**config.mk**
```make
export PLATFORM = asap7
export DESIGN_NAME = nested_loop_counter
export DESIGN_NICKNAME = d
export VERILOG_FILES = /design/src/rtl/nested_loop_counter.sv
export SDC_FILE = /design/constraint.sdc
export NUM_CORES = 1
export LEC_CHECK = 0
export BUFFER_PORTS_ARGS = -buffer_cell BUFx2_ASAP7_75t_R
export CAP_MARGIN = 20
export CORE_MARGIN = 1.5
export CORE_UTILIZATION = 55
export CORNER = TC
export DETAILED_ROUTE_END_ITERATION = 12
export MAX_ROUTING_LAYER = M5
export PLACE_DENSITY = 0.9
export SYNTH_ARGS = -nofsm -noshare
export SYNTH_HDL_FRONTEND = slang
export SYNTH_SLANG_ARGS = --single-unit
```
**constraint.sdc**
```tcl
# times in ps, capacitances in fF
create_clock -name clk_i -period 410 [get_ports clk_i]
set_clock_uncertainty 20 [all_clocks]
set_input_delay 20.5 -clock clk_i [delete_from_list [all_inputs] [get_ports clk_i]]
set_output_delay 20.5 -clock clk_i [all_outputs]
set_load 3 [all_outputs]
```
**src/rtl/nested_loop_counter.sv**
```systemverilog
// nested_loop_counter: two-level index generator (inner fastest, outer slowest).
// A scan walks (inner,outer) from (0,0) up to (inner limit, outer limit), one
// beat per accepted en_i. done_o pulses the cycle after the terminal beat.
// Optional build macro NESTED_LOOP_COUNTER_RUNTIME_LIMIT_EN replaces the
// constant limits with inner_max_i/outer_max_i sampled at scan start.
module nested_loop_counter #(
  parameter int unsigned WORD_SIZE = 16,
  parameter int unsigned INNER_MAX = 10,
  parameter int unsigned OUTER_MAX = 3
) (
  input  logic                 clk_i,
  input  logic                 reset_i,
  input  logic                 start_i,
  input  logic                 en_i,
  input  logic                 abort_i,
`ifdef NESTED_LOOP_COUNTER_RUNTIME_LIMIT_EN
  input  logic [WORD_SIZE-1:0] inner_max_i,
  input  logic [WORD_SIZE-1:0] outer_max_i,
`endif
  output logic [WORD_SIZE-1:0] inner_o,
  output logic [WORD_SIZE-1:0] outer_o,
  output logic                 busy_o,
  output logic                 last_o,
  output logic                 done_o
);

  // Elaboration-time guard: limits must be representable in WORD_SIZE bits.
  if (WORD_SIZE == 0) begin : g_bad_width
    $error("nested_loop_counter: WORD_SIZE must be at least 1");
  end
  if ((INNER_MAX >> WORD_SIZE) != 0) begin : g_bad_inner
    $error("nested_loop_counter: INNER_MAX does not fit in WORD_SIZE bits");
  end
  if ((OUTER_MAX >> WORD_SIZE) != 0) begin : g_bad_outer
    $error("nested_loop_counter: OUTER_MAX does not fit in WORD_SIZE bits");
  end

  typedef enum logic [0:0] {StIdle, StCount} state_e;

  state_e               state_q;
  logic [WORD_SIZE-1:0] inner_q;
  logic [WORD_SIZE-1:0] outer_q;
  logic                 done_q;
  logic [WORD_SIZE-1:0] inner_lim;
  logic [WORD_SIZE-1:0] outer_lim;
  logic                 inner_at_lim;
  logic                 last;

`ifdef NESTED_LOOP_COUNTER_RUNTIME_LIMIT_EN
  logic [WORD_SIZE-1:0] inner_lim_q;
  logic [WORD_SIZE-1:0] outer_lim_q;

  assign inner_lim = inner_lim_q;
  assign outer_lim = outer_lim_q;
`else
  assign inner_lim = WORD_SIZE'(INNER_MAX);
  assign outer_lim = WORD_SIZE'(OUTER_MAX);
`endif

  assign inner_at_lim = (inner_q == inner_lim);
  assign last         = (state_q == StCount) && inner_at_lim && (outer_q == outer_lim);

  // Scan FSM: state, indices, done pulse and (optionally) captured limits.
  always_ff @(posedge clk_i or posedge reset_i) begin
    if (reset_i) begin
      state_q     <= StIdle;
      inner_q     <= '0;
      outer_q     <= '0;
      done_q      <= 1'b0;
`ifdef NESTED_LOOP_COUNTER_RUNTIME_LIMIT_EN
      inner_lim_q <= '0;
      outer_lim_q <= '0;
`endif
    end else begin
      done_q <= 1'b0;
      unique case (state_q)
        StIdle: begin
          inner_q <= '0;
          outer_q <= '0;
          if (start_i) begin
            state_q <= StCount;
`ifdef NESTED_LOOP_COUNTER_RUNTIME_LIMIT_EN
            inner_lim_q <= inner_max_i;
            outer_lim_q <= outer_max_i;
`endif
          end
        end
        StCount: begin
          if (abort_i) begin
            // Abort wins over en_i/start_i and suppresses done_o.
            state_q <= StIdle;
            inner_q <= '0;
            outer_q <= '0;
          end else if (en_i) begin
            if (last) begin
              inner_q <= '0;
              outer_q <= '0;
              done_q  <= 1'b1;
              if (start_i) begin
                // Back-to-back scan: stay in COUNT, new scan begins at (0,0).
`ifdef NESTED_LOOP_COUNTER_RUNTIME_LIMIT_EN
                inner_lim_q <= inner_max_i;
                outer_lim_q <= outer_max_i;
`endif
              end else begin
                state_q <= StIdle;
              end
            end else if (inner_at_lim) begin
              inner_q <= '0;
              outer_q <= outer_q + WORD_SIZE'(1);
            end else begin
              inner_q <= inner_q + WORD_SIZE'(1);
            end
          end
        end
        default: begin
          state_q <= StIdle;
          inner_q <= '0;
          outer_q <= '0;
        end
      endcase
    end
  end

  assign inner_o = inner_q;
  assign outer_o = outer_q;
  assign busy_o  = (state_q == StCount);
  assign last_o  = last;
  assign done_o  = done_q;

endmodule

```
**After elaboration in Yosys (flattened, before gate mapping)**

Cells that the tools add are included.

- Add/subtract/negate cells: 2
- Equality and inequality tests: 4
- Muxes and demuxes: 19
- Bitwise gates (word level): 1
- Reductions and logical operators: 3

Operators by type and width:

| operator | count |
|---|---|
| two-way mux 16 bit | 8 |
| case mux 16 bit (2 select lines) | 2 |
| adder 16 x 1 -> 16 bit, second input constant | 2 |
| equality test 16 x 2 -> 1 bit, second input constant | 1 |
| equality test 16 x 4 -> 1 bit, second input constant | 1 |
| two-way mux 1 bit | 8 |
| != test 4 x 3 -> 1 bit, second input constant | 1 |
| != test 3 bit, second input constant | 1 |
| logical AND 1 bit | 2 |
| case mux 1 bit (2 select lines) | 1 |
| AND reduction 2 bit | 1 |
| inverter 1 bit | 1 |

- Bits in registers: 34
- Input bits: 5
- Output and inout port bits: 35

**Logic depth before layout (Yosys ltp)**

Gate-level depths: netlist (run 1).

- Depth in word-level cells: 7
- Depth in mapped cells: 7
- Depth with buffers taken out: 5

**Worst setup path before layout (run 1)**

Ideal clock, no wire load.

- Kind: reg2reg
- Start: register outer_q[0], in the netlist outer_o[0]
- End: register outer_q[14], in the netlist outer_o[14]
- Setup time: 28.5 ps
- Arrival: 274.3 ps
- Data required time: 361.5 ps
- Slack: 87.1 ps
- Stages on the path, launching flop included: 7
- Path buffers: 1
- Path through: DFFASRHQNx1 -> OR4x2 -> OR5x1 -> BUFx3 -> OR2x2 -> OR3x1 -> AOI22x1

- Longest elaborated chain between the ends: 6
- Elaborated cells between the ends (all ways): 10

Ends and longest elaborated chain:

| item | RTL line | text |
|---|---|---|
| from (decl) | 42 | `logic [WORD_SIZE-1:0] outer_q;` |
| from (signal assigned) | 110 | `outer_q <= outer_q + WORD_SIZE'(1);` |
| adder 16 x 1 -> 16 bit / equality test 16 x 2 -> 1 bit (equally long branches) | 110, 61 |  |
| two-way mux 16 bit / logical AND 1 bit (equally long branches) | 108, 61 |  |
| two-way mux 16 bit | 95 | `if (last) begin` |
| two-way mux 16 bit | 94 | `end else if (en_i) begin` |
| two-way mux 16 bit | 89 | `if (abort_i) begin` |
| case mux 16 bit (2 select lines) | 76 | `unique case (state_q)` |

Parallel ways exist; a longest one is shown, timed or not. The select of a mux whose other input is x is not followed.
A chain may end at the register's enable or synchronous reset.

**Worst setup path in the final report (run 1)**

- Start: register outer_q[6], in the netlist outer_o[6]
- End: output last_o

- Longest elaborated chain between the ends: 2

Ends and longest elaborated chain:

| item | RTL line | text |
|---|---|---|
| equality test 16 x 2 -> 1 bit | 61 | `assign last = (state_q == StCount) && inner_at_lim && (outer_q == outer_lim);` |
| logical AND 1 bit | 61 |  |
| to (decl) | 23 | `output logic last_o,` |

Every way passes these cells.

==> out/summary.txt, run 1 <==
gr usage total: 8.863%
CTS tree: built
largest net degree at the start of global routing: 35
number of synthesized register bits: 34
fin util: 71.10%
CTS clock-pin slew for the worst setup and hold paths: 32 ps
Via density: 6.458
number of global-route vias before repair: 2,109
WL/cell: 1.686 um
LEAKAGE: 28.77 nW
Ant. Diodes: 0
DRC: 0
global-route wire length before repair: 977 um
synthesis-to-layout area growth: 21.92%
Die Y-Extent: 10.39 um
Setup-failing EPs final: 0
Max-Cap Viols: 0
Multi-input gate area: 14.67 um2
pre-CTS WS: 71.56 ps
xor/xnor share of the synthesized area: 2.764%
cell area after layout: 36.65 um2
TritonRoute pass-1 iters: 4
RSZ-0062 raised after global routing: no
DP Wirelength: 443.7 um
worst path arrival time: 328 ps
largest family of logic cells by synthesized area: simple AND/OR/NAND/NOR gates
Clock Latency Late Sink: 52 ps
syn_area_per_cell: 0.1354 um2
Final Worst Setup Slack: 41.50 ps
status: finished clean
Final GP Congestion: 0.5440
start point of the critical path: outer_o[6]$_DFFE_PP0P_
post-synthesis simple-gate area fraction: 32.69%
crit path launch type: flip-flop
nets@finish: 306
R2R depth: 5
I/O Buffers: 39
share of the synthesized area in the top cell type: 42.87%
Reg-to-Reg Start: inner_o[0]$_DFFE_PP0P_
Fin. Hold Viols: 0
routed via count: 2,286
fill cell count: 272
post-synthesis cell count: 222
FF/Latch Area: 12.89 um2
DIE AREA: 108.0 um2
worst slew pin tran: 111.4 ps
Boundary Pins: 40
Max-slew headroom: 65.18%
largest cells by area after synthesis: DFFASRHQNx1, AND3x1, INVx1
Synth Warn #: 1
H-tree depth: 2
Peak VDD IR: 1.121 mV
Num CTS Buffers: 5
Total Routed Length: 597 um
critical path class: flip-flop to output pin
TNS Setup: 0 ps
HP Start: abort_i
Pins Over Slew Limit: 0
CP Capture Point: last_o
fmax: 2714 MHz
synth unique cells: 30
Die Width: 10.39 um
adder-cell area share of the yosys netlist: 0%
Root Driver: BUFx2
worst reg2reg endpoint: inner_o[13]$_DFFE_PP0P_
Crit Path Max Fanout: 8
Worst R2R Setup Slack: 65 ps
crit end category: output pin
share of cells above drive strength 1: 31.13%
Tcrit/Tclk final: 89.88%
post-synthesis sequential area ratio: 42.87%
core area: 51.55 um2
CP required: 370 ps
post-synthesis compound-gate area fraction: 13.34%
cell taking the most area after synthesis: DFFASRHQNx1
CTS Buffer Depth: 2
PD cells: 3900 nW/um2
type of the tightest min-delay check: input pin to flip-flop
ANT nets after route: 0
CTS sink cnt: 34
Cell Area, Synth: 30.06 um2
DR iter-0 viols: 43
area post-placement: 35.11 um2
fin crit period: 368.5 ps
gr ovfl total: 0
Starting Density: 58.31%
Cell Rows: 26
Yosys cell counts:
cell         count
NAND2x1         17
DFFASRHQNx1     34
AND2x2           9
NOR3x1           3
AOI22x1          1
OR4x2            1
XNOR2x2          3
OR4x1           10
OA21x2           2
OAI21x1          9
BUFx6f           1
AND4x1           5
AOI21x1          4
XNOR2x1          2
AO221x1          1
OR5x1            4
OR2x2           12
INVx1           37
NOR2x1           7
TIEHIx1          1
AO21x1           7
AND3x1          19
AND5x2           1
OR3x1           10
OA211x2          6
AO31x2           2
BUFx2            6
BUFx3            3
AND5x1           4
OA31x2           1
power breakdown:
part	leakage, nW	total, mW	switching, mW	internal (mW)
clock	1.06	0.0694	0.0327	0.0367
combinational	22.9	0.0183	0.0131	0.00511
sequential	4.81	0.0553	0.00119	0.0541
state kept, by name (all words and copies together) (netlist names):
name,count
busy_o,1
inner_o,16
done_o,1
outer_o,16
worst min-delay path by stage:
stage	to	slack, ps	cells after the start
after floorplan	busy_o$_DFF_PP0_	8	1
after global placement	busy_o$_DFF_PP0_	26	2
after detailed placement	busy_o$_DFF_PP0_	26	2
after CTS	outer_o[7]$_DFFE_PP0P_	1	4
after global routing	outer_o[7]$_DFFE_PP0P_	2	4
final	outer_o[7]$_DFFE_PP0P_	3	4
final cells by class:
cell class | instances | share of cell area (%)
timing repair buffer | 49 | 9.785
multi-input combinational | 140 | 40.02
clock buffer | 8 | 2.426
tie | 34 | 4.057
tap | 52 | 4.137
inverter | 37 | 4.415
sequential | 34 | 35.16
through the flow:
stage,instances,power (mW),hold slack [ps]
detailed placement,337,0.07385,26.10
global placement,337,0.07358,26.33
global route,354,0.1468,1.960
CTS,354,0.1429,1.045
finish,354,0.1430,3.250
floorplan,255,0.07190,8.398
cell usage in the layout (no fill, tap or decap):
master / instances
AO21x1: 7
NOR3x1: 3
AO221x1: 1
NAND2x1: 17
TIEHIx1: 34
OR5x1: 4
OA31x2: 1
AND5x1: 4
BUFx2: 53
AND3x1: 19
OR4x1: 10
BUFx8: 3
AND5x2: 1
AND4x1: 5
OR3x1: 10
XNOR2x2: 3
NOR2x1: 7
AOI21x1: 4
AO31x2: 2
OR2x2: 12
OA21x2: 2
OAI21x1: 9
DFFASRHQNx1: 34
OR4x2: 1
OA211x2: 6
INVx1: 37
XNOR2x1: 2
AOI22x1: 1
AND2x2: 9
BUFx3: 1
worst max-delay path, stage by stage, from the launching register on:
cell and delay [ps]:
DFFASRHQNx1 92, AND4x1 39, AND5x1 43, AND5x2 50
AND2x2 27, BUFx2 24
timing repair:
item,CTS,global route
resized for setup,0,0
setup buffers,0,0
hold buffers,9,0
endpoints found under the hold margin,41,0
logic make-up after synthesis:
family,Yosys count
AND/OR/NAND/NOR,102
buffers and inverters,47
flip-flops,34
AO/OA/AOI/OAI,33
XOR/XNOR,5
other,1
layer usage:
layer  GRT usage, %  up-vias  routed length [um]  share of wire, %
M4            2.204       26                  58               9.7
M5            2.392        0                  24               4.0
M3            13.15      156                 291                49
M6                -        0                   0                 0
M1                -      874                   -                 -
M2            15.52     1230                 222                37
M7                -        -                   0                 0
(Power assumes the default switching activity.)
==> run 2: changes to the inputs <==
Settings changed: ABC_AREA from default to 1, CORE_UTILIZATION 55 to 58, PLACE_DENSITY 0.9 to 0.92.
==> out/summary.txt, run 2 <==
CTS tree: built
Final GP Congestion: 0.6171
Setup-failing EPs final: 0
Max-Cap Viols: 0
CP required: 422 ps
ys flop type: DFFASRHQNx1
largest net degree at the start of global routing: 35
area post-placement: 42.53 um2
Peak VDD IR: 1.863 mV
CTS clock-pin slew for the worst setup and hold paths: 33 ps
synthesis-to-layout area growth: 16.57%
leading cell types in the layout, fill and taps excluded: BUFx2, NAND2x1, INVx1
share of the synthesized area in the top cell type: 34.14%
Cell Rows: 29
share of cells above drive strength 1: 28.85%
CTS sink cnt: 34
Reg-to-Reg Start: inner_o[10]$_DFFE_PP0P_
WL/cell: 1.609 um
worst reg2reg endpoint: outer_o[15]$_DFFE_PP0P_
H-tree depth: 2
largest cells by area after synthesis: DFFASRHQNx1, NAND2x1, NOR2x1
crit end category: flip-flop
Worst R2R Setup Slack: 77 ps
most common cell after layout, fill and taps aside: BUFx2
TritonRoute pass-1 iters: 3
crit path launch type: flip-flop
Cell Area, Synth: 37.75 um2
HP Start: en_i
Crit Path Max Fanout: 13
Die Width: 11.07 um
RSZ-0062 raised after global routing: no
Root Driver: BUFx2
Hold Path End: inner_o[8]$_DFFE_PP0P_
status: finished clean
post-synthesis cell count: 281
routed via count: 2,529
Starting Density: 59.92%
fmax: 3007 MHz
Die Y-Extent: 11.07 um
post-synthesis sequential area ratio: 34.14%
hold depth: 4
DRC: 0
Fin. Hold Viols: 0
Num CTS Buffers: 5
Commonest cells post-synth: NAND2x1, INVx1, DFFASRHQNx1, NOR2x1, AOI21x1
DR iter-0 viols: 54
Via density: 5.993
number of synthesized register bits: 34
DIE AREA: 122.5 um2
worst path arrival time: 345 ps
Boundary Pins: 40
CTS Buffer Depth: 2
core area: 63.00 um2
worst slew pin tran: 142.0 ps
ANT nets after route: 0
cell taking the most area after synthesis: DFFASRHQNx1
R2R depth: 7
nets@finish: 368
Max-slew headroom: 55.64%
fin crit period: 332.5 ps
Pins Over Slew Limit: 0
Synth Warn #: 1
Total Routed Length: 679 um
syn_area_per_cell: 0.1343 um2
gr ovfl total: 0
postcts setup bufs: 0
critical path class: flip-flop to flip-flop
cell area after layout: 44.00 um2
LEAKAGE: 33.55 nW
most frequent cell after synthesis: NAND2x1
Clock Latency Late Sink: 53 ps
gr usage total: 9.130%
type of the tightest min-delay check: input pin to flip-flop
number of global-route vias before repair: 2,441
PD cells: 4147 nW/um2
I/O Buffers: 39
Ant. Diodes: 0
DP Wirelength: 533 um
Tcrit/Tclk final: 81.10%
asr flop ratio synth: 100.0%
TNS Setup: 0 ps
synth unique cells: 30
global-route wire length before repair: 1.124 mm
## run 2: cell families (layout without fill, tap and decap cells)
family / after synthesis / in the layout / synth area share, %
simple gates: 141 / 141 / 40.21
buf+inv: 53 / 103 / 9.309
compound gates: 45 / 45 / 13.25
flops: 34 / 34 / 34.14
xor+xnor: 7 / 7 / 2.974
other cells: 1 / 34 / 0.1159
## run 2: where the power goes
| part | switching, mW | internal [mW] |
|---|---|---|
| combinational | 0.0317 | 0.0171 |
| sequential | 0.00637 | 0.0605 |
| clock | 0.0337 | 0.0331 |
| total | 0.0717 | 0.111 |
## run 2: worst max path at each step
stage	startpoint	to	slack, ps	cells after the start
after floorplan	outer_o[2]$_DFFE_PP0P_	outer_o[4]$_DFFE_PP0P_	116	8
after global placement	inner_o[10]$_DFFE_PP0P_	outer_o[15]$_DFFE_PP0P_	83	7
after detailed placement	inner_o[10]$_DFFE_PP0P_	outer_o[15]$_DFFE_PP0P_	79	7
after CTS	inner_o[10]$_DFFE_PP0P_	outer_o[15]$_DFFE_PP0P_	75	7
after global routing	inner_o[10]$_DFFE_PP0P_	outer_o[15]$_DFFE_PP0P_	62	7
final	inner_o[10]$_DFFE_PP0P_	outer_o[15]$_DFFE_PP0P_	77	7
## run 2: metrics by stage
stage / setup slack [ps] / hold WS, ps / cells / total power [mW] / utilization [%]
floorplan: 115.7 / 2.838 / 314 / 0.1126 / -
global route: 62.07 / 2.784 / 422 / 0.1883 / 69.84
global placement: 83.32 / 25.82 / 405 / 0.1158 / 67.51
CTS: 75.27 / 3.085 / 422 / 0.1833 / 69.84
detailed placement: 79.26 / 26.06 / 405 / 0.1166 / 67.51
finish: 77.48 / 5.101 / 422 / 0.1825 / 69.84
## run 2: final cells by class
cell class,count,area (um2)
inverters,45,2.143
well taps,58,1.691
tie cells,34,1.487
repair buffers,50,3.674
clock buffers,8,0.8165
multi-input cells,193,21.30
fillers,354,19.00
flip-flops and latches,34,12.89
## run 2: metal layers
layer	vias to the layer above	global-route usage (%)	routed length, um
M1	1006	-	-
M2	1353	14.28	233
M3	144	15.56	364
M4	26	1.960	60
M5	0	2.024	21
M6	0	-	0
M7	-	-	0
## run 2: critical path, stage by stage (launching register included)
cell	delay, ps
DFFASRHQNx1	89
NAND2x2	27
NOR2x1	21
NAND3x1	25
NOR2x1	16
AOI21x1	66
OAI21x1	28
OAI21x1	16
## run 2: timing repair
action	CTS	global route
gates resized for setup	0	0
hold buffers	9	0
endpoints found under the hold margin	40	0
==> run 3: changes to the inputs <==
Settings changed: CORE_UTILIZATION 58 to 53, PLACE_DENSITY 0.92 to 0.89.
Clock period 410 ps to 290 ps, I/O delays scaled along.
==> out/summary.txt, run 3 (synthesized netlist as in run 2, its figures left out) <==
Max-slew headroom: 66.15%
fill cell count: 314
RSZ-0062 raised after global routing: yes
Via density: 5.971
DIE AREA: 130.9 um2
worst reg2reg endpoint: inner_o[12]$_DFFE_PP0P_
H-tree depth: 2
crit path launch type: flip-flop
Fin. Hold Viols: 0
LEAKAGE: 45.95 nW
CP required: 256 ps
largest net degree at the start of global routing: 35
sequential share of power: 31.4%
Num CTS Buffers: 5
Ant. Diodes: 0
global-route wire length before repair: 1.316 mm
Starting Density: 55.32%
Crit Path Max Fanout: 3
Combinational Power Share: 36.1%
top layer in use: M5
Worst R2R Setup Slack: -10 ps
type of the tightest min-delay check: input pin to asynchronous set/reset pin
PD cells: 5695 nW/um2
CTS sink cnt: 34
status: complete, but fails checks
switching power total: 0.1107 mW
TritonRoute pass-1 iters: 2
number of global-route vias before repair: 2,752
Total Routed Length: 814 um
most common cell after layout, fill and taps aside: BUFx2
I/O Buffers: 39
core area: 68.23 um2
start point of the critical path: busy_o$_DFF_PP0_
Die Width: 11.44 um
Reg-to-Reg Start: inner_o[12]$_DFFE_PP0P_
share of cells above drive strength 1: 41.00%
Root Driver: BUFx2
Die Y-Extent: 11.44 um
Net Sw Frac: 38.26%
DRC: 0
gr usage total: 9.764%
CTS clock-pin slew for the worst setup and hold paths: 34 ps
M2 wire length: 288 um
worst path arrival time: 267 ps
Clock power frac: 32.5%
Final Worst Setup Slack: -11.79 ps
leading cell types in the layout, fill and taps excluded: BUFx2, BUFx3, INVx1
Pint: 0.1787 mW
M4 WL: 82 um
worst hold slack: 5.771 ps
Setup-failing EPs final: 19
routed via count: 2,878
CTS tree: built
Max-Cap Viols: 0
Pins Over Slew Limit: 0
Clock Latency Late Sink: 54 ps
ANT nets after route: 0
fin crit period: 301.8 ps
CP Capture Point: last_o
fin cells: 482
M3 wire length: 421 um
nets@finish: 426
gr ovfl total: 0
crit end category: output pin
CTS Buffer Depth: 2
failing checks: setup timing
synthesis-to-layout area growth: 34.65%
Final GP Congestion: 0.6051
Final Power: 0.2894 mW
Peak VDD IR: 2.385 mV
critical path class: flip-flop to output pin
Cell Rows: 30
TNS Setup: -85.93 ps
placed cells: 446
WL/cell: 1.689 um
DP Wirelength: 617 um
Boundary Pins: 40
DR iter-0 viols: 53
worst slew pin tran: 108.3 ps
fmax: 3314 MHz
Tcrit/Tclk final: 104.1%
R2R depth: 10
==> run 3: worst min-delay path by stage <==
stage               cells after the start  slack [ps]                      to
floorplan                               1          -3        done_o$_DFF_PP0_
global placement                        2          20        busy_o$_DFF_PP0_
detailed placement                      2          21        busy_o$_DFF_PP0_
CTS                                     5           7  outer_o[8]$_DFFE_PP0P_
global route                            5           6        busy_o$_DFF_PP0_
finish                                  5           6  outer_o[9]$_DFFE_PP0P_
==> run 3: area by class of cell <==
class	count	area [um2]	area share [%]
flip-flops and latches	34	12.89	25.36
well taps	60	1.750	3.442
clock buffers	8	0.8165	1.606
repair buffers	108	9.667	19.02
inverters	45	2.143	4.217
multi-input cells	193	22.07	43.43
tie cells	34	1.487	2.926
==> run 3: worst max-delay path, cell delays in order, from the launching register on <==
cell,delay [ps]
DFFASRHQNx1,80
INVx3,16
BUFx6f,19
AND5x2,40
AND4x1,34
BUFx3,23
==> run 3: power groups by stage <==
stage	sequential [mW]	combinational, mW	clock [mW]
2_1_floorplan	0.0967	0.0623	0
3_3_place_gp	0.0936	0.0847	0
3_5_place_dp	0.0938	0.0856	0
4_1_cts	0.0909	0.0913	0.0932
5_1_grt	0.0911	0.109	0.0980
6_report	0.0908	0.105	0.0941
==> run 3: repair_timing <==
item                       CTS  global route
hold buffers                11             0
setup buffers                6             9
gates resized for setup      5            23
pin swaps                    8             9
hold endpoints to repair    41             0
cloned                       1             1
setup endpoints to repair    7            26
==> run 3: layer usage <==
layer	vias to the layer above	GRT usage [%]
M2	1566	16.64
M4	22	2.212
M1	1119	-
M6	0	-
M3	171	15.58
M7	-	-
M5	0	1.911
==> run 3: stage by stage <==
stage / util [%] / area [um2] / setup WS (ps)
after floorplan: - / 39.19 / 1.017
after global placement: 67.84 / 46.29 / 4.346
after detailed placement: 67.84 / 46.29 / 1.591
after CTS: 71.39 / 48.71 / -10.08
after global routing: 74.49 / 50.83 / -16.70
final: 74.49 / 50.83 / -11.79
